The PDK used here is ASAP7 with modified .lib files: the timing, capacitance and power values were changed, while the .lef, .gds and wire RC files are unchanged. All results below are for the modified .lib, and differ from what the original PDK gives.

$ cat config.mk
export PLATFORM = asap7
export DESIGN_NAME = gcd_lcm_coproc
export DESIGN_NICKNAME = d
export VERILOG_FILES = /design/src/rtl/gcd_lcm_pkg.sv /design/src/rtl/gcd_lcm_coproc_seq_divmul.sv /design/src/rtl/gcd_lcm_coproc.sv
export SDC_FILE = /design/constraint.sdc
export NUM_CORES = 1
export LEC_CHECK = 0
export BUFFER_PORTS_ARGS = -buffer_cell BUFx2_ASAP7_75t_R
export CAP_MARGIN = 20
export CORE_MARGIN = 1
export CORE_UTILIZATION = 69
export CORNER = TC
export DETAILED_ROUTE_END_ITERATION = 10
export GPL_ROUTABILITY_DRIVEN = 0
export PLACE_DENSITY = 0.92
export SYNTH_ARGS = -nofsm -noshare
export SYNTH_HDL_FRONTEND = slang
export SYNTH_SLANG_ARGS = --single-unit
export TC_NLDM_LIB_FILES = /design/modified/asap7sc7p5t_AO_RVT_TT_nldm_211120.lib /design/modified/asap7sc7p5t_INVBUF_RVT_TT_nldm_220122.lib /design/modified/asap7sc7p5t_OA_RVT_TT_nldm_211120.lib /design/modified/asap7sc7p5t_SIMPLE_RVT_TT_nldm_211120.lib /design/modified/asap7sc7p5t_SEQ_RVT_TT_nldm_220123.lib
$ cat constraint.sdc
# times in ps, capacitances in fF
create_clock -name clk -period 1770 [get_ports clk]
set_clock_uncertainty 20 [all_clocks]
set_input_delay 177 -clock clk [delete_from_list [all_inputs] [get_ports clk]]
set_output_delay 177 -clock clk [all_outputs]
set_load 1 [all_outputs]
$ cat src/rtl/gcd_lcm_pkg.sv
// Shared types and constants for the GCD/LCM coprocessor.
// State encoding, mode and datapath-op selects.
package gcd_lcm_pkg;

  typedef enum logic [2:0] {
    IDLE,
    CHECK,
    GCD,
    DIV,
    MUL,
    FIN
  } state_t;

  localparam logic MODE_GCD = 1'b0;
  localparam logic MODE_LCM = 1'b1;

  localparam logic OP_DIV = 1'b0;
  localparam logic OP_MUL = 1'b1;

endpackage

$ cat src/rtl/gcd_lcm_coproc_seq_divmul.sv
// Shared WIDTH-cycle shift-subtract divider / shift-add multiplier.
// One go pulse loads operands; done pulses once the last step lands.
module seq_divmul
  import gcd_lcm_pkg::*;
#(
  parameter int WIDTH = 32
) (
  input  logic               clk,
  input  logic               reset,
  input  logic               go,
  input  logic               op,
  input  logic [WIDTH-1:0]   opa,
  input  logic [WIDTH-1:0]   opb,
  output logic               done,
  output logic [WIDTH-1:0]   q,
  output logic [WIDTH-1:0]   rem,
  output logic [2*WIDTH-1:0] p
);

  localparam int CNT_W = $clog2(WIDTH) + 1;
  localparam logic [CNT_W-1:0] STEPS = CNT_W'(WIDTH);
  localparam logic [CNT_W-1:0] ONE = CNT_W'(1);

  logic [2*WIDTH-1:0] acc;
  logic [2*WIDTH-1:0] arg;
  logic [WIDTH-1:0]   sh;
  logic [CNT_W-1:0]   cnt;
  logic               run;
  logic               op_r;
  logic               done_r;

  logic [WIDTH:0]     trial;
  logic [WIDTH:0]     diff;
  logic               ge;
  logic [2*WIDTH-1:0] acc_n;
  logic [2*WIDTH-1:0] arg_n;
  logic [WIDTH-1:0]   sh_n;

  // One datapath step: restoring divide bit or shift-add multiply bit.
  always_comb begin
    trial = {acc[WIDTH-1:0], sh[WIDTH-1]};
    diff  = trial - arg[WIDTH:0];
    ge    = (trial >= arg[WIDTH:0]);
    acc_n = acc;
    arg_n = arg;
    sh_n  = sh;
    if (op_r == OP_DIV) begin
      acc_n = {{(WIDTH-1){1'b0}}, ge ? diff : trial};
      sh_n  = {sh[WIDTH-2:0], ge};
    end else begin
      if (sh[0]) acc_n = acc + arg;
      arg_n = arg << 1;
      sh_n  = sh >> 1;
    end
  end

  // Load on go, then step for exactly WIDTH cycles.
  always_ff @(posedge clk or posedge reset) begin
    if (reset) begin
      acc    <= '0;
      arg    <= '0;
      sh     <= '0;
      cnt    <= '0;
      run    <= 1'b0;
      op_r   <= OP_DIV;
      done_r <= 1'b0;
    end else begin
      done_r <= 1'b0;
      if (go) begin
        op_r <= op;
        cnt  <= STEPS;
        run  <= 1'b1;
        acc  <= '0;
        sh   <= (op == OP_MUL) ? opb : opa;
        arg  <= {{WIDTH{1'b0}}, (op == OP_MUL) ? opa : opb};
      end else if (run) begin
        acc <= acc_n;
        arg <= arg_n;
        sh  <= sh_n;
        cnt <= cnt - ONE;
        if (cnt == ONE) begin
          run    <= 1'b0;
          done_r <= 1'b1;
        end
      end
    end
  end

  assign done = done_r;
  assign q    = sh;
  assign rem  = acc[WIDTH-1:0];
  assign p    = acc;

endmodule

$ cat src/rtl/gcd_lcm_coproc.sv
// Multi-cycle GCD/LCM coprocessor: binary GCD, then a/g*b for LCM.
// Launched by a start pulse; busy/done handshake back to the core.
module gcd_lcm_coproc
  import gcd_lcm_pkg::*;
#(
  parameter int WIDTH = 32
) (
  input  logic             clk,
  input  logic             reset,
  input  logic             start,
  input  logic             mode,
  input  logic [WIDTH-1:0] op_a,
  input  logic [WIDTH-1:0] op_b,
  output logic             busy,
  output logic             done,
  output logic [WIDTH-1:0] result,
  output logic             overflow
);

  localparam int CNT_W = $clog2(WIDTH) + 1;

  state_t state, state_n;

  logic [WIDTH-1:0] a_r;
  logic [WIDTH-1:0] b_r;
  logic             mode_r;
  logic [WIDTH-1:0] x;
  logic [WIDTH-1:0] y;
  logic [CNT_W-1:0] k;

  logic             zero;
  logic             eq;
  logic [WIDTH-1:0] g;

  logic               dm_go;
  logic               dm_op;
  logic [WIDTH-1:0]   dm_a;
  logic [WIDTH-1:0]   dm_b;
  logic               dm_done;
  logic [WIDTH-1:0]   dm_q;
  logic [WIDTH-1:0]   dm_rem;
  logic [2*WIDTH-1:0] dm_p;

  assign zero = (a_r == '0) || (b_r == '0);
  assign eq   = (x == y);
  assign g    = x << k;

  seq_divmul #(.WIDTH(WIDTH)) u_divmul (
    .clk   (clk),
    .reset (reset),
    .go    (dm_go),
    .op    (dm_op),
    .opa   (dm_a),
    .opb   (dm_b),
    .done  (dm_done),
    .q     (dm_q),
    .rem   (dm_rem),
    .p     (dm_p)
  );

  // State register.
  always_ff @(posedge clk or posedge reset) begin
    if (reset) state <= IDLE;
    else       state <= state_n;
  end

  // Next-state sequencing.
  always_comb begin
    state_n = state;
    unique case (state)
      IDLE:    if (start) state_n = CHECK;
      CHECK:   state_n = zero ? FIN : GCD;
      GCD:     if (eq) state_n = (mode_r == MODE_LCM) ? DIV : FIN;
      DIV:     if (dm_done) state_n = MUL;
      MUL:     if (dm_done) state_n = FIN;
      FIN:     state_n = IDLE;
      default: state_n = IDLE;
    endcase
  end

  // Handshake outputs and divide/multiply launch control.
  always_comb begin
    busy  = (state != IDLE);
    done  = (state == FIN);
    dm_go = ((state == GCD) && eq && (mode_r == MODE_LCM))
          || ((state == DIV) && dm_done);
    dm_op = (state == DIV) ? OP_MUL : OP_DIV;
    dm_a  = (state == DIV) ? dm_q : a_r;
    dm_b  = (state == DIV) ? b_r : g;
  end

  // Operand capture, Stein steps and result registers.
  // An odd-odd step subtracts and halves at once: the difference is even.
  always_ff @(posedge clk or posedge reset) begin
    if (reset) begin
      a_r      <= '0;
      b_r      <= '0;
      mode_r   <= MODE_GCD;
      x        <= '0;
      y        <= '0;
      k        <= '0;
      result   <= '0;
      overflow <= 1'b0;
    end else begin
      unique case (state)
        IDLE: begin
          if (start) begin
            a_r    <= op_a;
            b_r    <= op_b;
            mode_r <= mode;
          end
        end
        CHECK: begin
          x <= a_r;
          y <= b_r;
          k <= '0;
          if (zero) begin
            result   <= (mode_r == MODE_LCM) ? '0 : (a_r | b_r);
            overflow <= 1'b0;
          end
        end
        GCD: begin
          if (eq) begin
            if (mode_r == MODE_GCD) begin
              result   <= g;
              overflow <= 1'b0;
            end
          end else if (!x[0] && !y[0]) begin
            x <= x >> 1;
            y <= y >> 1;
            k <= k + CNT_W'(1);
          end else if (!x[0]) begin
            x <= x >> 1;
          end else if (!y[0]) begin
            y <= y >> 1;
          end else if (x > y) begin
            x <= (x - y) >> 1;
          end else begin
            y <= (y - x) >> 1;
          end
        end
        MUL: begin
          if (dm_done) begin
            result   <= dm_p[WIDTH-1:0];
            overflow <= |dm_p[2*WIDTH-1:WIDTH];
          end
        end
        default: ;
      endcase
    end
  end

  // g always divides a, so the quotient must be exact.
  always @(posedge clk) begin
    if (!reset && (state == DIV) && dm_done)
      assert (dm_rem == '0);
  end

endmodule
$ cat asap7_excerpts/config.mk
# From asap7/config.mk (excerpt)
# A value set with ?= is a default, which the design's own settings replace.
export DONT_USE_CELLS          = *x1p*_ASAP7* *xp*_ASAP7*
export DONT_USE_CELLS          += SDF* ICG*
export MIN_ROUTING_LAYER       ?= M2
export MIN_CLK_ROUTING_LAYER   ?= M4
export MAX_ROUTING_LAYER       ?= M7
$ cat asap7_excerpts/tech.lef
# From asap7/lef/asap7_tech_1x_201209.lef (excerpt)
LAYER M1
  TYPE ROUTING ;
  DIRECTION VERTICAL ;
  PITCH 0.036 ;
  WIDTH 0.018 ;
END M1
LAYER M2
  TYPE ROUTING ;
  DIRECTION HORIZONTAL ;
  WIDTH 0.018 ;
  PITCH 0.045 0.036 ;
END M2
LAYER M3
  TYPE ROUTING ;
  DIRECTION VERTICAL ;
  PITCH 0.036 ;
  WIDTH 0.018 ;
END M3
LAYER M4
  TYPE ROUTING ;
  DIRECTION HORIZONTAL ;
  PITCH 0.048 ;
  WIDTH 0.024 ;
END M4
LAYER M5
  TYPE ROUTING ;
  DIRECTION VERTICAL ;
  PITCH 0.048 ;
  WIDTH 0.024 ;
END M5
LAYER M6
  TYPE ROUTING ;
  DIRECTION HORIZONTAL ;
  PITCH 0.064 ;
  WIDTH 0.032 ;
END M6
LAYER M7
  TYPE ROUTING ;
  DIRECTION VERTICAL ;
  PITCH 0.064 ;
  WIDTH 0.032 ;
  TYPE ROUTING ;
  DIRECTION VERTICAL ;
END M7
# From asap7/lef/asap7sc7p5t_28_R_1x_220121a.lef (excerpt)
SITE asap7sc7p5t
  CLASS CORE ;
  SIZE 0.054 BY 0.270 ;
END asap7sc7p5t
$ cat asap7_excerpts/setRC.tcl
# From asap7/setRC.tcl (excerpt)
# Resistance in kohm and capacitance in fF, per um of wire. Final timing uses extracted values instead.
set_layer_rc -layer M2 -resistance 4.62311E-02 -capacitance 1.84542E-01
set_layer_rc -layer M3 -resistance 3.63251E-02 -capacitance 1.53955E-01
set_layer_rc -layer M4 -resistance 2.03083E-02 -capacitance 1.89434E-01
set_layer_rc -layer M5 -resistance 1.93005E-02 -capacitance 1.71593E-01
set_layer_rc -layer M6 -resistance 1.18619E-02 -capacitance 1.76146E-01
set_layer_rc -layer M7 -resistance 1.25311E-02 -capacitance 1.47030E-01
set_wire_rc -signal -resistance 3.23151E-02 -capacitance 1.73323E-01
set_wire_rc -clock -resistance 5.13971E-02 -capacitance 1.44549E-01
$ cat asap7_excerpts/modified/cells.lib
/* Modified .lib (not the original ASAP7 values) */
/* Excerpt of the modified library that the flow read. Cells: for some kinds of gate, the type with
   the most total area after synthesis of the first run. It also covers part of the worst setup path
   after layout of the first run. Delay tables are given for some arcs of that path, cut to the rows
   and columns near its slews and loads. Of an arc's conditions, only those that set its delay on
   the path are kept. Further tables are examples, with their first few index points only. Units and
   nominal conditions, the same in each file, are given once. Everything else is left out. */
/* /design/modified/asap7sc7p5t_AO_RVT_TT_nldm_211120.lib (modified) */
library (asap7sc7p5t_AO_RVT_TT_nldm_211120) {
  delay_model : table_lookup;
  capacitive_load_unit (1,ff);
  leakage_power_unit : "1pW";
  time_unit : "1ps";
  voltage_unit : "1V";
  input_threshold_pct_fall : 50;
  input_threshold_pct_rise : 50;
  nom_voltage : 0.7;
  output_threshold_pct_fall : 50;
  output_threshold_pct_rise : 50;
  slew_lower_threshold_pct_fall : 10;
  slew_lower_threshold_pct_rise : 10;
  slew_upper_threshold_pct_fall : 90;
  slew_upper_threshold_pct_rise : 90;
  lu_table_template (delay_template_7x7_x1) {
    variable_1 : input_net_transition;
    variable_2 : total_output_net_capacitance;
  }
  power_lut_template (power_template_7x7_x1) {
    variable_1 : input_transition_time;
    variable_2 : total_output_net_capacitance;
  }
  cell (AO21x1_ASAP7_75t_R) {
    area : 0.08748;
    leakage_power () {
      value : 103.133;
    }
    pin (Y) {
      direction : output;
      function : "(A1 * A2) + (B)";
      max_capacitance : 46.08;
      internal_power () {
        related_pin : "B";
        when : "(!A1 * !A2)";
        rise_power (power_template_7x7_x1) {
          index_1 ("5, 10, 20");
          index_2 ("0.72, 1.44");
          values ( \
            "0.0626646, 0.0651781", \
            "0.0600854, 0.0624569", \
            "0.0575583, 0.059557" \
          );
        }
      }
    }
    pin (A1) {
      direction : input;
      capacitance : 0.567145;
    }
    pin (A2) {
      direction : input;
      capacitance : 0.58142;
    }
    pin (B) {
      direction : input;
      capacitance : 0.582152;
    }
  }
  cell (AO32x1_ASAP7_75t_R) {
    area : 0.11664;
    pin (Y) {
      direction : output;
      function : "(A1 * A2 * A3) + (B1 * B2)";
      max_capacitance : 46.08;
      timing () {
        related_pin : "B1";
        timing_sense : positive_unate;
        timing_type : combinational;
        when : "(A1 * A2 * !A3 * B2)";
        cell_rise (delay_template_7x7_x1) {
          index_1 ("40, 80, 160");
          index_2 ("0.72, 1.44");
          values ( \
            "41.0154, 45.9768", \
            "50.5262, 55.6627", \
            "63.4104, 68.9486" \
          );
        }
      }
    }
    pin (A1) {
      direction : input;
      capacitance : 0.512447;
    }
    pin (A2) {
      direction : input;
      capacitance : 0.425209;
    }
    pin (A3) {
      direction : input;
      capacitance : 0.474634;
    }
    pin (B1) {
      direction : input;
      capacitance : 0.451912;
    }
    pin (B2) {
      direction : input;
      capacitance : 0.409156;
    }
  }
}
/* /design/modified/asap7sc7p5t_INVBUF_RVT_TT_nldm_220122.lib (modified) */
library (asap7sc7p5t_INVBUF_RVT_TT_nldm_211120) {
  lu_table_template (delay_template_7x7_x1) {
    variable_1 : input_net_transition;
    variable_2 : total_output_net_capacitance;
  }
  cell (BUFx2_ASAP7_75t_R) {
    area : 0.0729;
    leakage_power () {
      value : 178.718;
    }
    pin (Y) {
      direction : output;
      function : "A";
      max_capacitance : 92.16;
    }
    pin (A) {
      direction : input;
      capacitance : 0.737305;
    }
  }
  cell (BUFx3_ASAP7_75t_R) {
    area : 0.08748;
    pin (Y) {
      direction : output;
      function : "A";
      max_capacitance : 92.16;
      timing () {
        related_pin : "A";
        timing_sense : positive_unate;
        timing_type : combinational;
        cell_fall (delay_template_7x7_x1) {
          index_1 ("40, 80");
          index_2 ("23.04, 46.08");
          values ( \
            "70.3226, 103.076", \
            "82.5418, 115.309" \
          );
        }
      }
    }
    pin (A) {
      direction : input;
      capacitance : 0.868834;
    }
  }
  cell (INVx1_ASAP7_75t_R) {
    area : 0.04374;
    leakage_power () {
      value : 55.2515;
    }
    pin (Y) {
      direction : output;
      function : "!A";
      max_capacitance : 46.08;
    }
    pin (A) {
      direction : input;
      capacitance : 0.855501;
    }
  }
  cell (INVx2_ASAP7_75t_R) {
    area : 0.05832;
    pin (Y) {
      direction : output;
      function : "!A";
      max_capacitance : 92.16;
      timing () {
        related_pin : "A";
        timing_sense : negative_unate;
        timing_type : combinational;
        cell_rise (delay_template_7x7_x1) {
          index_1 ("80, 160, 320");
          index_2 ("5.76, 11.52, 23.04, 46.08");
          values ( \
            "27.8132, 39.3244, 56.559, 89.6922", \
            "38.152, 54.0798, 77.1668, 112.233", \
            "52.0276, 74.3768, 106.224, 153.027" \
          );
        }
      }
    }
    pin (A) {
      direction : input;
      capacitance : 1.64608;
    }
  }
}
/* /design/modified/asap7sc7p5t_OA_RVT_TT_nldm_211120.lib (modified) */
library (asap7sc7p5t_OA_RVT_TT_nldm_211120) {
  lu_table_template (delay_template_7x7_x1) {
    variable_1 : input_net_transition;
    variable_2 : total_output_net_capacitance;
  }
  cell (OA211x2_ASAP7_75t_R) {
    area : 0.11664;
    leakage_power () {
      value : 256.683;
    }
    pin (Y) {
      direction : output;
      function : "(A1 * B * C) + (A2 * B * C)";
      max_capacitance : 92.16;
      timing () {
        related_pin : "A2";
        timing_sense : positive_unate;
        timing_type : combinational;
        cell_rise (delay_template_7x7_x1) {
          index_1 ("10, 20");
          index_2 ("1.44, 2.88, 5.76");
          values ( \
            "21.016, 24.2435, 29.6235", \
            "23.3927, 26.6444, 32.0186" \
          );
        }
      }
    }
    pin (A1) {
      direction : input;
      capacitance : 0.453926;
    }
    pin (A2) {
      direction : input;
      capacitance : 0.480724;
    }
    pin (B) {
      direction : input;
      capacitance : 0.366245;
    }
    pin (C) {
      direction : input;
      capacitance : 0.376142;
    }
  }
}
/* /design/modified/asap7sc7p5t_SIMPLE_RVT_TT_nldm_211120.lib (modified) */
library (asap7sc7p5t_SIMPLE_RVT_TT_nldm_211120) {
  lu_table_template (delay_template_7x7_x1) {
    variable_1 : input_net_transition;
    variable_2 : total_output_net_capacitance;
  }
  power_lut_template (power_template_7x7_x1) {
    variable_1 : input_transition_time;
    variable_2 : total_output_net_capacitance;
  }
  cell (AND2x2_ASAP7_75t_R) {
    area : 0.08748;
    leakage_power () {
      value : 118.331;
    }
    pin (Y) {
      direction : output;
      function : "(A * B)";
      max_capacitance : 92.16;
      timing () {
        related_pin : "A";
        timing_sense : positive_unate;
        timing_type : combinational;
        cell_fall (delay_template_7x7_x1) {
          index_1 ("20, 40, 80");
          index_2 ("1.44, 2.88");
          values ( \
            "24.657, 27.6756", \
            "31.0984, 34.2038", \
            "40.7493, 44.0839" \
          );
        }
      }
    }
    pin (A) {
      direction : input;
      capacitance : 0.570325;
    }
    pin (B) {
      direction : input;
      capacitance : 0.62106;
    }
  }
  cell (MAJx2_ASAP7_75t_R) {
    area : 0.13122;
    leakage_power () {
      value : 163.212;
    }
    pin (Y) {
      direction : output;
      function : "(A * B) + (A * C) + (B * C)";
      max_capacitance : 92.16;
      timing () {
        related_pin : "C";
        timing_sense : positive_unate;
        timing_type : combinational;
        when : "(A * !B)";
        cell_rise (delay_template_7x7_x1) {
          index_1 ("80, 160, 320");
          index_2 ("1.44, 2.88");
          values ( \
            "40.1101, 44.2566", \
            "49.4922, 53.8696", \
            "61.2767, 66.1448" \
          );
        }
      }
    }
    pin (A) {
      direction : input;
      capacitance : 0.597618;
    }
    pin (B) {
      direction : input;
      capacitance : 1.12771;
    }
    pin (C) {
      direction : input;
      capacitance : 0.95901;
    }
  }
  cell (NAND2x1_ASAP7_75t_R) {
    area : 0.08748;
    leakage_power () {
      value : 89.4108;
    }
    pin (Y) {
      direction : output;
      function : "(!A) + (!B)";
      max_capacitance : 46.08;
      timing () {
        related_pin : "A";
        timing_sense : negative_unate;
        timing_type : combinational;
        cell_rise (delay_template_7x7_x1) {
          index_1 ("5, 10");
          index_2 ("0.72, 1.44");
          values ( \
            "10.5846, 13.6081", \
            "12.3343, 15.4571" \
          );
        }
      }
    }
    pin (A) {
      direction : input;
      capacitance : 1.00999;
    }
    pin (B) {
      direction : input;
      capacitance : 1.01014;
    }
  }
  cell (NOR2x1_ASAP7_75t_R) {
    area : 0.08748;
    leakage_power () {
      value : 78.7803;
    }
    pin (Y) {
      direction : output;
      function : "(!A * !B)";
      max_capacitance : 46.08;
      timing () {
        related_pin : "B";
        timing_sense : negative_unate;
        timing_type : combinational;
        cell_rise (delay_template_7x7_x1) {
          index_1 ("40, 80");
          index_2 ("11.52, 23.04, 46.08");
          values ( \
            "49.5023, 85.2248, 156.777", \
            "60.4338, 96.376, 167.131" \
          );
        }
      }
    }
    pin (A) {
      direction : input;
      capacitance : 1.05143;
    }
    pin (B) {
      direction : input;
      capacitance : 1.06804;
    }
  }
  cell (OR2x2_ASAP7_75t_R) {
    area : 0.08748;
    leakage_power () {
      value : 130.662;
    }
    pin (Y) {
      direction : output;
      function : "(A) + (B)";
      max_capacitance : 92.16;
      timing () {
        related_pin : "A";
        timing_sense : positive_unate;
        timing_type : combinational;
        cell_rise (delay_template_7x7_x1) {
          index_1 ("5, 10");
          index_2 ("1.44, 2.88, 5.76");
          values ( \
            "20.3722, 24.0869, 30.7321", \
            "22.3147, 26.047, 32.6952" \
          );
        }
      }
    }
    pin (A) {
      direction : input;
      capacitance : 0.648598;
    }
    pin (B) {
      direction : input;
      capacitance : 0.666578;
    }
  }
  cell (TIEHIx1_ASAP7_75t_R) {
    area : 0.04374;
    leakage_power () {
      value : 1.06974;
    }
    pin (H) {
      direction : output;
      function : "1";
    }
  }
  cell (XNOR2x2_ASAP7_75t_R) {
    area : 0.16038;
    leakage_power () {
      value : 326.421;
    }
    pin (Y) {
      direction : output;
      function : "(A * B) + (!A * !B)";
      max_capacitance : 92.16;
      timing () {
        related_pin : "A";
        timing_sense : positive_unate;
        timing_type : combinational;
        when : "B";
        cell_rise (delay_template_7x7_x1) {
          index_1 ("5, 10, 20");
          index_2 ("1.44, 2.88");
          values ( \
            "25.6957, 30.0322", \
            "27.0505, 31.3865", \
            "29.6885, 34.0101" \
          );
        }
      }
      internal_power () {
        related_pin : "B";
        when : "!A";
        rise_power (power_template_7x7_x1) {
          index_1 ("5, 10, 20");
          index_2 ("1.44, 2.88, 5.76");
          values ( \
            "0.386856, 0.393048, 0.399132", \
            "0.383728, 0.389664, 0.395525", \
            "0.379123, 0.385058, 0.391253" \
          );
        }
      }
    }
    pin (A) {
      direction : input;
      capacitance : 1.03101;
    }
    pin (B) {
      direction : input;
      capacitance : 0.996769;
    }
  }
}
/* /design/modified/asap7sc7p5t_SEQ_RVT_TT_nldm_220123.lib (modified) */
library (asap7sc7p5t_SEQ_RVT_TT_nldm_220123) {
  lu_table_template (delay_template_7x7) {
    variable_1 : input_net_transition;
    variable_2 : total_output_net_capacitance;
  }
  power_lut_template (passive_power_template_7x1) {
    variable_1 : input_transition_time;
  }
  cell (DFFASRHQNx1_ASAP7_75t_R) {
    area : 0.37908;
    leakage_power () {
      value : 398.206;
    }
    pin (QN) {
      direction : output;
      function : "IQN";
      max_capacitance : 46.08;
      timing () {
        related_pin : "CLK";
        timing_sense : non_unate;
        timing_type : rising_edge;
        cell_rise (delay_template_7x7) {
          index_1 ("20, 40, 80");
          index_2 ("0.72, 1.44");
          values ( \
            "65.3847, 71.4192", \
            "71.8564, 77.8725", \
            "81.0138, 87.0394" \
          );
        }
      }
    }
    pin (CLK) {
      direction : input;
      capacitance : 0.50456;
      internal_power () {
        when : "(!D * !RESETN * !SETN * !QN)";
        rise_power (passive_power_template_7x1) {
          index_1 ("5, 10");
          values ( \
            "0.19759, 0.19544" \
          );
        }
      }
    }
    pin (D) {
      direction : input;
      capacitance : 0.61223;
    }
    pin (RESETN) {
      direction : input;
      capacitance : 0.806371;
    }
    pin (SETN) {
      direction : input;
      capacitance : 1.1766;
    }
    ff (IQN,IQNN) {
      clear : "!SETN";
      clocked_on : "CLK";
      next_state : "!D";
      preset : "!RESETN";
    }
  }
}
The following results are with the modified .lib, not the original.
* Yosys cells after proc, flatten, opt, wreduce, memory -nomap -nowiden
Cells that the tools add are included.
Storage, ports and cells: memory bits (writable) 0, bits in latches 0, register bits 340, ROM bits 0, input bits 68, memories 0
Operators by class: $mul 0, $lt $le $gt $ge 2, multiplexer cells 57, eq/ne operators 20, $add $sub $neg 6, bitwise operators 1, reductions and logical operators 27, shifts and indexed selects 1, divide/modulo/power cells 0
Operator list (count):
- 32-bit two-way mux | 22
- 64-bit two-way mux | 7
- 32-bit one-hot mux with 2 select lines | 2
- 32-bit one-hot mux with 3 select lines | 1
- 64-bit adder | 1
- 32-bit zero test | 2
- 32-bit subtractor | 2
- 33-bit greater-or-equal comparator | 1
- 33-bit two-way mux | 1
- 33-bit subtractor | 1
- 32-bit == test | 1
- 32-bit > comparator | 1
- 32-bit bitwise OR | 1
- 32-bit OR reduction | 1
- 32-bit by 6-bit << shifter with 32-bit output | 1
- 6-bit two-way mux | 4
- 3-bit two-way mux | 6
- 3-bit one-hot mux with 5 select lines | 1
- 6-bit one-hot mux with 2 select lines | 1
- 4-bit AND reduction | 3
- 1-bit two-way mux | 11
- 2-bit inequality test, second input constant | 5
- 2-bit AND reduction | 4
- 6-bit by 1-bit adder with 6-bit output, second input constant | 1
- other kinds (19) | 33

* Logic depth before layout (Yosys ltp)
Gate-level depths: netlist of the first run.
depth in word-level cells 7, depth in mapped cells 16

* Modules after synthesis
Synthesis of the first run repeated with hierarchy kept, for this count alone.
Second synthesis, totals: cell total of the unflattened synthesis 4048, area, all modules 502.587 µm²
Modules (own cells, without submodules):
- seq_divmul | cells an instance 2085, instances 1, seq. area each 64.065 µm², area an instance 258.328 µm²
- gcd_lcm_coproc | cells an instance 1963, instances 1, seq. area each 64.823 µm², area an instance 244.259 µm²

* Worst setup path after synthesis of the first run
Ideal clock, no wire load.
kind register -> register, from register x[0], to register x[6], clock period less this slack 703.6 ps, path buffers 4, setup slack 1066.4 ps, cell stages (with the launch flop) 16, data arrival time 651.0 ps, cell sequence DFFASRHQNx1 > BUFx2 > BUFx2 > BUFx2 > AND2x2 > FAx1 > MAJx2 > OA211x2 > OA211x2 > OA31x2 > AOI211x1 > OR2x2 > AO21x1 > BUFx2 > AO21x1 > OAI22x1
Between the ends: cells in the longest elaborated chain, start to end 7
Ends and longest elaborated chain:
- start, declared | RTL line gcd_lcm_coproc.sv:27 | logic [WIDTH-1:0] x;
- start signal, assigned | RTL line gcd_lcm_coproc.sv:114 | x <= a_r;
- start signal, assigned | RTL line gcd_lcm_coproc.sv:129 | x <= x >> 1;
- start signal, assigned | RTL line gcd_lcm_coproc.sv:133 | x <= x >> 1;
- 32-bit subtractor | RTL line gcd_lcm_coproc.sv:137 | x <= (x - y) >> 1;
- 32-bit two-way mux | RTL line gcd_lcm_coproc.sv:136 | end else if (x > y) begin
- 32-bit two-way mux | RTL line gcd_lcm_coproc.sv:134 | end else if (!y[0]) begin
- 32-bit two-way mux | RTL line gcd_lcm_coproc.sv:132 | end else if (!x[0]) begin
- 32-bit two-way mux | RTL line gcd_lcm_coproc.sv:128 | end else if (!x[0] && !y[0]) begin
- 32-bit two-way mux | RTL line gcd_lcm_coproc.sv:123 | if (eq) begin
- 32-bit one-hot mux with 2 select lines | RTL line gcd_lcm_coproc.sv:105 | unique case (state)
Parallel ways exist; a longest one is shown, timed or not. The select of a mux whose other input is x is not followed. A chain may end at the register's enable or synchronous reset.

* Worst setup path in the final report of the first run
from register y[0], to register y[31]
Between the ends: cells in the longest elaborated chain, start to end 5
Ends and longest elaborated chain:
- start, declared | RTL line gcd_lcm_coproc.sv:28 | logic [WIDTH-1:0] y;
- start signal, assigned | RTL line gcd_lcm_coproc.sv:115 | y <= b_r;
- start signal, assigned | RTL line gcd_lcm_coproc.sv:130 | y <= y >> 1;
- start signal, assigned | RTL line gcd_lcm_coproc.sv:135 | y <= y >> 1;
- branches (longest 5 deep; another with 32-bit > comparator)
Several ways; the timed one is not identified. The select of a mux whose other input is x is not followed.

* Use of the excerpt's cells after synthesis of the first run
Cells by type:
- DFFASRHQNx1 | count 340, total area 128.887 µm²
- AO21x1 | count 443, total area 38.754 µm²
- XNOR2x2 | count 206, total area 33.038 µm²
- OA211x2 | count 237, total area 27.644 µm²
- AND2x2 | count 294, total area 25.719 µm²
- NAND2x1 | count 222, total area 19.421 µm²
- BUFx2 | count 207, total area 15.090 µm²
- INVx1 | count 307, total area 13.428 µm²
- MAJx2 | count 87, total area 11.416 µm²
- OR2x2 | count 93, total area 8.136 µm²
- NOR2x1 | count 72, total area 6.299 µm²
- AO32x1 | count 43, total area 5.016 µm²
- BUFx3 | count 18, total area 1.575 µm²
- INVx2 | count 1, total area 0.058 µm²
- TIEHIx1 | count 1, total area 0.044 µm²
- types not in the excerpt (34) | count 1158, total area 140.843 µm²
- all cells | count 3729, total area 475.366 µm²

* Slew, load and delay along the final worst setup path of the first run
Extracted parasitics: loads include the wires, and delays are computed at the effective capacitance, not at the whole load.
Launch: kind register -> register, launch clock arrival 132.8 ps
Arcs:
- DFFASRHQNx1 | arc CLK to QN, edge in and out rise to rise, input wire delay 0.0 ps, slew at the input 27.9 ps, fanout 1, load capacitance 1.09 fF, cell delay 71.0 ps, output arrival 203.8 ps
- BUFx3 | arc A to Y, edge in and out rise to rise, input wire delay 0.1 ps, slew at the input 26.1 ps, fanout 34, load capacitance 29.61 fF, cell delay 73.8 ps, output arrival 277.7 ps
- INVx1 | arc A to Y, edge in and out rise to fall, input wire delay 1.9 ps, slew at the input 130.1 ps, fanout 9, load capacitance 7.95 fF, cell delay 48.1 ps, output arrival 327.8 ps
- AND2x2 | arc A to Y, edge in and out fall to fall, input wire delay 1.2 ps, slew at the input 62.9 ps, fanout 1, load capacitance 1.54 fF, cell delay 36.8 ps, output arrival 365.8 ps
- FAx1 | arc CI to CON, edge in and out fall to rise, input wire delay 0.1 ps, slew at the input 11.8 ps, fanout 2, load capacitance 2.18 fF, cell delay 34.5 ps, output arrival 400.5 ps
- MAJx2 | arc C to Y, edge in and out rise to rise, input wire delay 0.1 ps, slew at the input 82.3 ps, fanout 2, load capacitance 1.31 fF, cell delay 40.0 ps, output arrival 440.6 ps
- OA211x2 | arc A2 to Y, edge in and out rise to rise, input wire delay 0.1 ps, slew at the input 15.4 ps, fanout 2, load capacitance 1.54 fF, cell delay 22.5 ps, output arrival 463.1 ps
- OA211x2 | arc A1 to Y, edge in and out rise to rise, input wire delay 0.2 ps, slew at the input 11.8 ps, fanout 3, load capacitance 2.72 fF, cell delay 24.6 ps, output arrival 487.9 ps
- OA31x2 | arc A2 to Y, edge in and out rise to rise, input wire delay 0.2 ps, slew at the input 16.0 ps, fanout 2, load capacitance 1.66 fF, cell delay 23.2 ps, output arrival 511.4 ps
- AOI211x1 | arc A2 to Y, edge in and out rise to fall, input wire delay 0.0 ps, slew at the input 11.5 ps, fanout 4, load capacitance 3.32 fF, cell delay 39.5 ps, output arrival 551.0 ps
- NOR2x1 | arc B to Y, edge in and out fall to rise, input wire delay 0.2 ps, slew at the input 67.2 ps, fanout 23, load capacitance 26.85 fF, cell delay 102.4 ps, output arrival 653.7 ps
- AOI21x1 | arc A2 to Y, edge in and out rise to fall, input wire delay 2.9 ps, slew at the input 198.9 ps, fanout 1, load capacitance 0.92 fF, cell delay 31.7 ps, output arrival 688.3 ps
- BUFx3 | arc A to Y, edge in and out fall to fall, input wire delay 0.0 ps, slew at the input 42.7 ps, fanout 37, load capacitance 27.80 fF, cell delay 69.3 ps, output arrival 757.6 ps
- INVx2 | arc A to Y, edge in and out fall to rise, input wire delay 16.0 ps, slew at the input 109.4 ps, fanout 26, load capacitance 19.68 fF, cell delay 54.4 ps, output arrival 828.1 ps
- AO32x1 | arc B1 to Y, edge in and out rise to rise, input wire delay 3.9 ps, slew at the input 86.5 ps, fanout 1, load capacitance 0.78 fF, cell delay 52.0 ps, output arrival 884.0 ps
End of the path: data arrival time 884.1 ps, data required time 1851.8 ps, setup slack 967.7 ps

The following results are with the modified .lib, not the original.
==> flow_metrics.env, run 1 <==
export IMPL_status="completed"
export IMPL_grt_pass1_vias=32749
export IMPL_slew_headroom_pct=7.61
export IMPL_synth_area_um2=475
export IMPL_numPortBuffers=102
export IMPL_wl_per_cell_um=2.82
export IMPL_drt_iter0_markers=1341
export IMPL_postRouteAntennaNets=0
export IMPL_hold_buffers=0
export IMPL_grt_pass1_wl_um=17800
export IMPL_fmax_ghz=1.25
export IMPL_placed_cell_area_um2=490
export IMPL_drt_total_wl_um=12000
export IMPL_core_area_um2=679
export IMPL_crit_path_max_incr_delay_ps=102
export IMPL_fin_ws_ps=968
export IMPL_grt_max_degree=100
export IMPL_grt_overflow=0
export IMPL_setup_tns_ps=0
export IMPL_dp_hpwl_um=9260
export IMPL_drc=0
export IMPL_cts_tree="built"
export IMPL_synth_async_sr_flop_share_pct=100
export IMPL_slew_violations=0
export IMPL_fin_crit_ps=802
export IMPL_m4_length_um=2050
export IMPL_area_growth_syn_to_layout_pct=4.66
export IMPL_grt_usage_pct=17.3
export IMPL_p_leak_nw=468
export IMPL_critPathTopFamily="buffers and inverters"
export IMPL_p_total_mw=1.84
export IMPL_cts_buffers=17
export IMPL_crit_slowest_cell="NOR2x1"
export IMPL_die_y_um=28.2
export IMPL_yosys_top_cells_count="443 x AO21x1, 340 x DFFASRHQNx1, 307 x INVx1, 294 x AND2x2, 238 x OA21x2"
export IMPL_cts_num_sinks=340
export IMPL_clockBufferDepth=3
export IMPL_cts_setup_buffers=0
export IMPL_worstPathRequired_ps=1852
export IMPL_setup_violations=0
export IMPL_yosysTopAreaCell="DFFASRHQNx1"
export IMPL_ys_ff_latch=340
export IMPL_cts_root_buffer="BUFx8"
export IMPL_worstMarginPinSlew_ps=296
export IMPL_nets=4063
export IMPL_firstDrtPassIters=4
export IMPL_wl_m3_um=6010
export IMPL_irDropWorstVdd_mv=1.61
export IMPL_end_kind="flip-flop"
export IMPL_cap_violations=0
export IMPL_vias_per_cell=9.06
export IMPL_place_worst_setup_slack_ps=997
export IMPL_period_share_pct=45.3
export IMPL_netlist_top_cells_area="DFFASRHQNx1 27%, AO21x1 8.2%, XNOR2x2 7.0%, OA211x2 5.8%, AND2x2 5.4%"
export IMPL_post_synth_top_count_cell="AO21x1"
export IMPL_rsz0062_at_grt="false"
export IMPL_hold_violations=0
export IMPL_cp_max_fo=37
export IMPL_diodes=0
export IMPL_synth_cell_types=49
export IMPL_dieWidth_um=28.2
export IMPL_finalInstanceArea_um2=498
export IMPL_initial_core_util_pct=70.0
export IMPL_hp_class="in -> reg"
export IMPL_fin_util_pct=73.3
export IMPL_path_cells="BUFx3 -> INVx1 -> AND2x2 -> FAx1 -> MAJx2 -> OA211x2 -> OA211x2 -> OA31x2 -> AOI211x1 -> NOR2x1 -> AOI21x1 -> BUFx3 -> INVx2 -> AO32x1"
export IMPL_timing_critical_path_buf_inv=4
export IMPL_crit_type="reg -> reg"
export IMPL_synthFlopType="DFFASRHQNx1"
export IMPL_htree_num_levels=1
export IMPL_wl_m2_um=3480
export IMPL_die_area_um2=798
export IMPL_cts_resized=0
export IMPL_critPathArrivalTime_ps=884
export IMPL_rows=96
export IMPL_critPathLaunchType="flip-flop"
export IMPL_clk_latency_ps=135
export IMPL_p_per_area_nw_per_um2=3700
export IMPL_clk_pin_slew_worst_paths_ps=32
export IMPL_drive_gt1_share_pct=37.3
export IMPL_pin_count=103
export IMPL_syn_avg_cell_area_um2=0.127
export IMPL_syn_inst=3729
export IMPL_synth_seq_area_share_pct=27.1
export IMPL_yosys_warnings=1
export IMPL_yosysTopAreaCellShare_pct=27.1
export IMPL_vias=38422
sequential cells by signal, summed over array words and instances (netlist names):
signal,flops
u_divmul.arg,64
state,3
overflow,1
mode_r,1
b_r,32
u_divmul.q,32
u_divmul.op_r,1
x,32
result,32
u_divmul.p,64
u_divmul.done,1
a_r,32
y,32
k,6
u_divmul.run,1
u_divmul.cnt,6
layout by cell type (no fill, tap or decap), drive strengths merged, types with 21 or more instances in the layout:
cell       count
AND4          53
OA22          52
BUF          160
NAND2        222
XOR2          90
INV          309
AND2         295
MAJ           87
DFFASRHQN    340
OA21         238
OR2           93
OAI22         54
TIEHI        340
AO21         447
AND3          95
AOI21        143
AO22          30
AOI211        21
XNOR2        209
AO32          43
OAI21        100
NOR2          74
OR3           89
AO221         79
OA211        237
layout make-up:
cell class,instances,area [um^2]
clock buffers,27,6.87
clock inverters,1,0.0875
fillers,3336,181
inverters,308,13.5
multi-input cells,2851,316
flip-flops and latches,340,129
well taps,241,7.03
tie cells,340,14.9
repair buffers,133,10.4
per-stage QoR:
step	hold slack [ps]	std cells
floorplan	41.0	4068
global placement	46.2	4211
detailed placement	46.2	4211
CTS	35.2	4239
global route	31.3	4241
finish	37.2	4241
worst paths after layout:
| path | start | to | slack, ps | cells after the start |
|---|---|---|---|---|
| max in group asynchronous | reset | a_r[22] | 1348 | 4 |
| worst max register to register | y[0] | y[31] | 968 | 14 |
| worst min register to register | u_divmul.arg[63] | u_divmul.arg[63] | 46 | 1 |
| worst min-delay path | op_a[25] | a_r[25] | 37 | 2 |
| min in group asynchronous | reset | x[30] | 51 | 2 |
| worst max-delay path | y[0] | y[31] | 968 | 14 |
where the power goes:
part	switching [mW]	total, mW	internal, mW
registers	0.175	0.412	0.237
clock network	0.0867	0.137	0.0507
logic	0.748	1.29	0.545
layer usage:
| metal | part of all wire, % | track usage [%] | vias up |
|---|---|---|---|
| M5 | 3.4 | 3.53 | 4 |
| M1 | - | - | 13506 |
| M7 | 0 | 0 | - |
| M3 | 50 | 36.8 | 4013 |
| M2 | 29 | 39.1 | 20496 |
| M4 | 17 | 4.93 | 403 |
| M6 | 0.084 | 0.116 | 0 |
cell families after synthesis:
group	count (synthesis)	synth area share [%]
AO/OA/AOI/OAI	1487	35.2
XOR/XNOR	299	10.1
adder cells (fa/ha/maj)	91	2.57
buffers and inverters	537	6.45
flip-flops	340	27.1
other	1	0.00920
AND/OR/NAND/NOR	974	18.6
No activity file was read; power rests on OpenSTA's default activity.
==> inputs of run 2 (changes only) <==
--- a/config.mk
+++ b/config.mk
@@ -8,11 +8,11 @@
 export BUFFER_PORTS_ARGS = -buffer_cell BUFx2_ASAP7_75t_R
 export CAP_MARGIN = 20
 export CORE_MARGIN = 1
-export CORE_UTILIZATION = 69
+export CORE_UTILIZATION = 64
 export CORNER = TC
 export DETAILED_ROUTE_END_ITERATION = 10
 export GPL_ROUTABILITY_DRIVEN = 0
-export PLACE_DENSITY = 0.92
+export PLACE_DENSITY = 0.87
 export SYNTH_ARGS = -nofsm -noshare
 export SYNTH_HDL_FRONTEND = slang
 export SYNTH_SLANG_ARGS = --single-unit
==> constraint.sdc (replaced) <==
# times in ps, capacitances in fF
create_clock -name clk -period 800 [get_ports clk]
set_clock_uncertainty 20 [all_clocks]
set_input_delay 80 -clock clk [delete_from_list [all_inputs] [get_ports clk]]
set_output_delay 80 -clock clk [all_outputs]
set_load 1 [all_outputs]
The following results are with the modified .lib, not the original.
==> run 2 against run 1 <==
Against the previous run: cell area increased by 3.3%; sequential cell count unchanged; via count increased by 3.8%; sequential power increased by 120%; hold slack got worse by 31 ps; die area increased by 7.2%; total power increased by 130%; maximum frequency increased by 16%; final cell count increased by 5.3%; first-iteration DRC count decreased by 0.82%; combinational power increased by 130%; critical path depth decreased by 5.
==> flow_metrics.env, run 2 (synthesis results as in run 1) <==
export IMPL_initial_core_util_pct=64.7
export IMPL_slew_headroom_pct=12.2
export IMPL_critPathTopFamily="simple AND/OR/NAND/NOR gates"
export IMPL_cts_root_buffer="BUFx8"
export IMPL_rr_endpoint="u_divmul.arg[20]"
export IMPL_cts_resized=0
export IMPL_clockBufferDepth=3
export IMPL_critPathArrivalTime_ps=779
export IMPL_status="completed"
export IMPL_drc=0
export IMPL_period_share_pct=86.5
export IMPL_m4_length_um=2140
export IMPL_r2r_slack_ps=108
export IMPL_vias_per_cell=8.93
export IMPL_drt_iter0_markers=1330
export IMPL_cap_violations=0
export IMPL_p_int_mw=1.88
export IMPL_hp_start="op_a[9]"
export IMPL_cts_num_sinks=340
export IMPL_clk_pin_slew_worst_paths_ps=31
export IMPL_die_y_um=29.3
export IMPL_p_sw_mw=2.29
export IMPL_setup_violations=0
export IMPL_hold_depth=5
export IMPL_reg2regPathDepth=9
export IMPL_dp_hpwl_um=9420
export IMPL_cts_buffers=18
export IMPL_mostFrequentLayoutCells="441 x AO21x1, 340 x DFFASRHQNx1, 340 x TIEHIx1"
export IMPL_fin_crit_ps=692
export IMPL_vias=39884
export IMPL_clkPwrFrac_pct=7.5
export IMPL_diodes=0
export IMPL_fmax_ghz=1.45
export IMPL_swShare_pct=54.9
export IMPL_worstMarginPinSlew_ps=281
export IMPL_worstPathRequired_ps=887
export IMPL_path_cells="XNOR2x1 -> AND4x2 -> AND3x1 -> AND5x2 -> AO21x2 -> OR2x2 -> NAND2x1 -> AND2x2 -> AOI21x1"
export IMPL_hold_violations=0
export IMPL_p_per_area_nw_per_um2=8120
export IMPL_grt_pass1_wl_um=18900
export IMPL_rows=100
export IMPL_rsz0062_at_grt="false"
export IMPL_holdPathEnd="a_r[9]"
export IMPL_pwr_share_comb_pct=70.5
export IMPL_cp_max_fo=34
export IMPL_setup_tns_ps=0
export IMPL_postRouteAntennaNets=0
export IMPL_grt_overflow=0
export IMPL_dieWidth_um=29.3
export IMPL_crit_path_max_incr_delay_ps=115
export IMPL_firstDrtPassIters=6
export IMPL_p_total_mw=4.17
export IMPL_grt_max_degree=90
export IMPL_crit_cells=9
export IMPL_pin_count=103
export IMPL_grt_usage_pct=17.0
export IMPL_critPathLaunchType="flip-flop"
export IMPL_final_common_cell="AO21x1"
export IMPL_nets=4274
export IMPL_cts_tree="built"
export IMPL_p_leak_nw=489
export IMPL_timing_critical_path_buf_inv=0
export IMPL_r2r_start="x[20]"
export IMPL_area_growth_syn_to_layout_pct=8.14
export IMPL_numPortBuffers=102
export IMPL_htree_num_levels=1
export IMPL_drt_total_wl_um=12600
export IMPL_wl_m2_um=3760
export IMPL_drive_gt1_share_pct=40.5
export IMPL_p_seq_share_pct=22.0
export IMPL_crit_type="reg -> reg"
export IMPL_end_kind="flip-flop"
export IMPL_crit_slowest_cell="DFFASRHQNx1"
export IMPL_wl_m3_um=6280
export IMPL_grt_pass1_vias=34220
export IMPL_clk_latency_ps=139
export IMPL_die_area_um2=856
export IMPL_irDropWorstVdd_mv=4.73
export IMPL_core_area_um2=735
export IMPL_fillers=3602
export IMPL_wl_per_cell_um=2.83
export IMPL_slew_violations=0
export IMPL_hp_class="in -> reg"
## run 2: cell count changes in the layout (fill, tap and decap cells not counted), sizes merged
cell     change
CKINVDC      +2
BUF        +211
## run 2: stage by stage
| step | instances | hold slack (ps) | util [%] | area, um^2 | worst slack, ps |
|---|---|---|---|---|---|
| after global routing | 4464 | 5.51 | 70.0 | 514 | 98.8 |
| after detailed placement | 4234 | 46.2 | 67.0 | 492 | 131 |
| after global placement | 4234 | 46.2 | 67.0 | 492 | 136 |
| after CTS | 4464 | 3.05 | 70.0 | 514 | 120 |
| after floorplan | 4068 | 41.0 | - | 490 | 96.4 |
| final | 4464 | 6.21 | 70.0 | 514 | 108 |
## run 2: power by group through the flow
stage          logic [mW]  registers (mW)  clock network (mW)
6_report             2.94           0.917               0.313
5_1_grt              3.03           0.926               0.327
4_1_cts              2.86           0.900               0.311
3_5_place_dp         2.80           0.911                   0
3_3_place_gp         2.77           0.905                   0
2_1_floorplan        2.53           0.767                   0
## run 2: metal layers
| layer | share of wire [%] | track usage (%) |
|---|---|---|
| M2 | 30 | 38.7 |
| M3 | 50 | 35.6 |
| M4 | 17 | 5.00 |
| M5 | 3.5 | 3.70 |
| M6 | 0.12 | 0.0931 |
| M7 | 0.11 | 0.175 |
## run 2: how the worst max path moves through the flow
stage,from,to,slack (ps)
2_1_floorplan,x[0],x[6],96
3_3_place_gp,x[20],u_divmul.arg[21],136
3_5_place_dp,x[20],u_divmul.arg[21],131
4_1_cts,x[20],u_divmul.arg[24],120
5_1_grt,x[20],u_divmul.arg[20],99
6_report,x[20],u_divmul.arg[20],108
## run 2: what timing repair did
action,in CTS,in global routing
setup endpoints to repair,0,0
hold buffers,199,0
endpoints found under the hold margin,179,0
setup buffers,0,0
## run 2: layout make-up
class / instances / area (um^2) / share of cell area [%]
Multi-Input combinational cell: 2851 / 316 / 61.4
Sequential cell: 340 / 129 / 25.1
Timing Repair Buffer: 343 / 26.1 / 5.09
Tie cell: 340 / 14.9 / 2.89
Inverter: 308 / 13.6 / 2.64
Tap cell: 251 / 7.32 / 1.42
Clock buffer: 28 / 6.75 / 1.31
Clock inverter: 3 / 0.744 / 0.145
## run 2: tightest hold or removal path: stages
cell and delay [ps]:
BUFx2 20, BUFx2 24, BUFx2 23, OA21x2 18, BUFx2 22
==> inputs of run 3 (changes only) <==
--- a/config.mk
+++ b/config.mk
@@ -7,8 +7,10 @@
 export LEC_CHECK = 0
 export BUFFER_PORTS_ARGS = -buffer_cell BUFx2_ASAP7_75t_R
 export CAP_MARGIN = 20
+export CELL_PAD_IN_SITES_DETAIL_PLACEMENT = 2
+export CELL_PAD_IN_SITES_GLOBAL_PLACEMENT = 2
 export CORE_MARGIN = 1
-export CORE_UTILIZATION = 64
+export CORE_UTILIZATION = 43
 export CORNER = TC
 export DETAILED_ROUTE_END_ITERATION = 10
 export GPL_ROUTABILITY_DRIVEN = 0
The following results are with the modified .lib, not the original.
==> run 3 against run 2 <==
Against the previous run: non-clock buffer count grew 58; clock power is 20% higher; sequential cell count stayed put; combinational power grew 5%; die area increased by 45%; via count increased by 4.5%; count of clock-buffer cells in the layout is 2 higher; core utilization shrank 22 points; largest power group unchanged.
==> flow_metrics.env, run 3 (synthesis results as in run 1) <==
export IMPL_status="completed"
export IMPL_diodes=0
export IMPL_holdWs_ps=10.0
export IMPL_vias_per_cell=9.09
export IMPL_pin_count=103
export IMPL_gr_usage_m3_pct=35.1
export IMPL_dpl_cell_count=4296
export IMPL_rows=122
export IMPL_slew_headroom_pct=12.3
export IMPL_worstMarginPinSlew_ps=281
export IMPL_grt_pass1_wl_um=24400
export IMPL_fin_util_pct=47.7
export IMPL_fin_ws_ps=80.5
export IMPL_hold_violations=0
export IMPL_final_cell_count_no_fill=4582
export IMPL_clk_latency_ps=146
export IMPL_critPathTopFamily="simple AND/OR/NAND/NOR gates"
export IMPL_path_cells="XNOR2x1 -> AND4x2 -> AND3x1 -> AND5x2 -> AO21x2 -> OR2x2 -> NAND2x1 -> AOI211x1 -> AO21x1"
export IMPL_clockBufferDepth=3
export IMPL_htree_num_levels=1
export IMPL_firstDrtPassIters=6
export IMPL_p_total_mw=4.40
export IMPL_dieWidth_um=35.2
export IMPL_grt_use_m2_pct=35.3
export IMPL_grt_max_degree=84
export IMPL_critPathArrivalTime_ps=811
export IMPL_cts_tree="built"
export IMPL_cts_num_sinks=340
export IMPL_drt_total_wl_um=17100
export IMPL_numPortBuffers=102
export IMPL_rsz0062_at_grt="false"
export IMPL_cts_buffers=20
export IMPL_drt_iter0_markers=1146
export IMPL_clk_pin_slew_worst_paths_ps=26
export IMPL_drive_gt1_share_pct=41.4
export IMPL_postRouteAntennaNets=0
export IMPL_crit_type="reg -> reg"
export IMPL_nets=4334
export IMPL_initial_core_util_pct=43.5
export IMPL_area_growth_syn_to_layout_pct=9.86
export IMPL_grt_use_m4_pct=3.05
export IMPL_final_common_cell="AO21x1"
export IMPL_grt_overflow=0
export IMPL_mostFrequentLayoutCells="441 x AO21x1, 352 x BUFx2, 340 x DFFASRHQNx1, 340 x TIEHIx1, 306 x INVx1"
export IMPL_wl_per_cell_um=3.73
export IMPL_cts_root_buffer="BUFx8"
export IMPL_end_kind="flip-flop"
export IMPL_crit_path_max_incr_delay_ps=116
export IMPL_grt_pass1_vias=37228
export IMPL_fillers=7274
export IMPL_p_per_area_nw_per_um2=8420
export IMPL_grt_usage_pct=16.0
export IMPL_slew_violations=0
export IMPL_p_leak_nw=500
export IMPL_cts_setup_buffers=0
export IMPL_fin_crit_ps=720
export IMPL_finalInstanceArea_um2=522
export IMPL_place_worst_setup_slack_ps=106
export IMPL_die_y_um=35.2
export IMPL_irDropWorstVdd_mv=3.42
export IMPL_cp_max_fo=33
export IMPL_hold_buffers=249
export IMPL_core_area_um2=1090
export IMPL_worstPathRequired_ps=891
export IMPL_vias=41668
export IMPL_timing_critical_path_buf_inv=0
export IMPL_setup_violations=0
export IMPL_grt_busiest_layer="M2"
export IMPL_drc=0
export IMPL_hp_class="in -> reg"
export IMPL_placed_cell_area_um2=494
export IMPL_crit_slowest_cell="DFFASRHQNx1"
export IMPL_critPathLaunchType="flip-flop"
export IMPL_setup_tns_ps=0
export IMPL_period_share_pct=89.9
export IMPL_die_area_um2=1240
export IMPL_fmax_ghz=1.39
export IMPL_dp_hpwl_um=11800
export IMPL_cap_violations=0
-- run 3: cell count changes in the layout (fill, tap and decap cells not counted), sizes merged --
cell / change
BUF: +60
INV: +3
-- run 3: tightest hold or removal path, delay by kind of cell --
kind                   cells  cell delay [ps]
AOI/OAI and AO/OA          1               18
buffers and inverters      4               90
-- run 3: cell type report --
type	instances	area, um^2	share of cell area (%)
multi-input cells	2851	316	60.5
flip-flops and latches	340	129	24.7
repair buffers	401	30.6	5.87
tie cells	340	14.9	2.85
inverters	308	13.6	2.60
well taps	306	8.92	1.71
clock buffers	30	8.53	1.63
clock inverters	6	1.04	0.198
-- run 3: metal layers --
metal  routed length, um  part of all wire, %
M2                  5810                   34
M7                     3                0.018
M4                  1790                   10
M5                   709                  4.2
M6                     0                    0
M3                  8770                   51
-- run 3: where the power goes --
part           switching [mW]  total (mW)  internal, mW
Clock                   0.230       0.375         0.145
Sequential              0.402       0.927         0.525
Combinational            1.84        3.09          1.25
-- run 3: final timing paths --
path / from / endpoint / slack [ps] / cells past startpoint
min: op_b[20] / b_r[20] / 10 / 5
max reg2reg: x[20] / u_divmul.arg[21] / 80 / 9
min reg2reg: u_divmul.arg[61] / u_divmul.arg[62] / 41 / 1
max: x[20] / u_divmul.arg[21] / 80 / 9
min in group asynchronous: reset / y[7] / 16 / 5
max in group asynchronous: reset / u_divmul.q[10] / 522 / 6
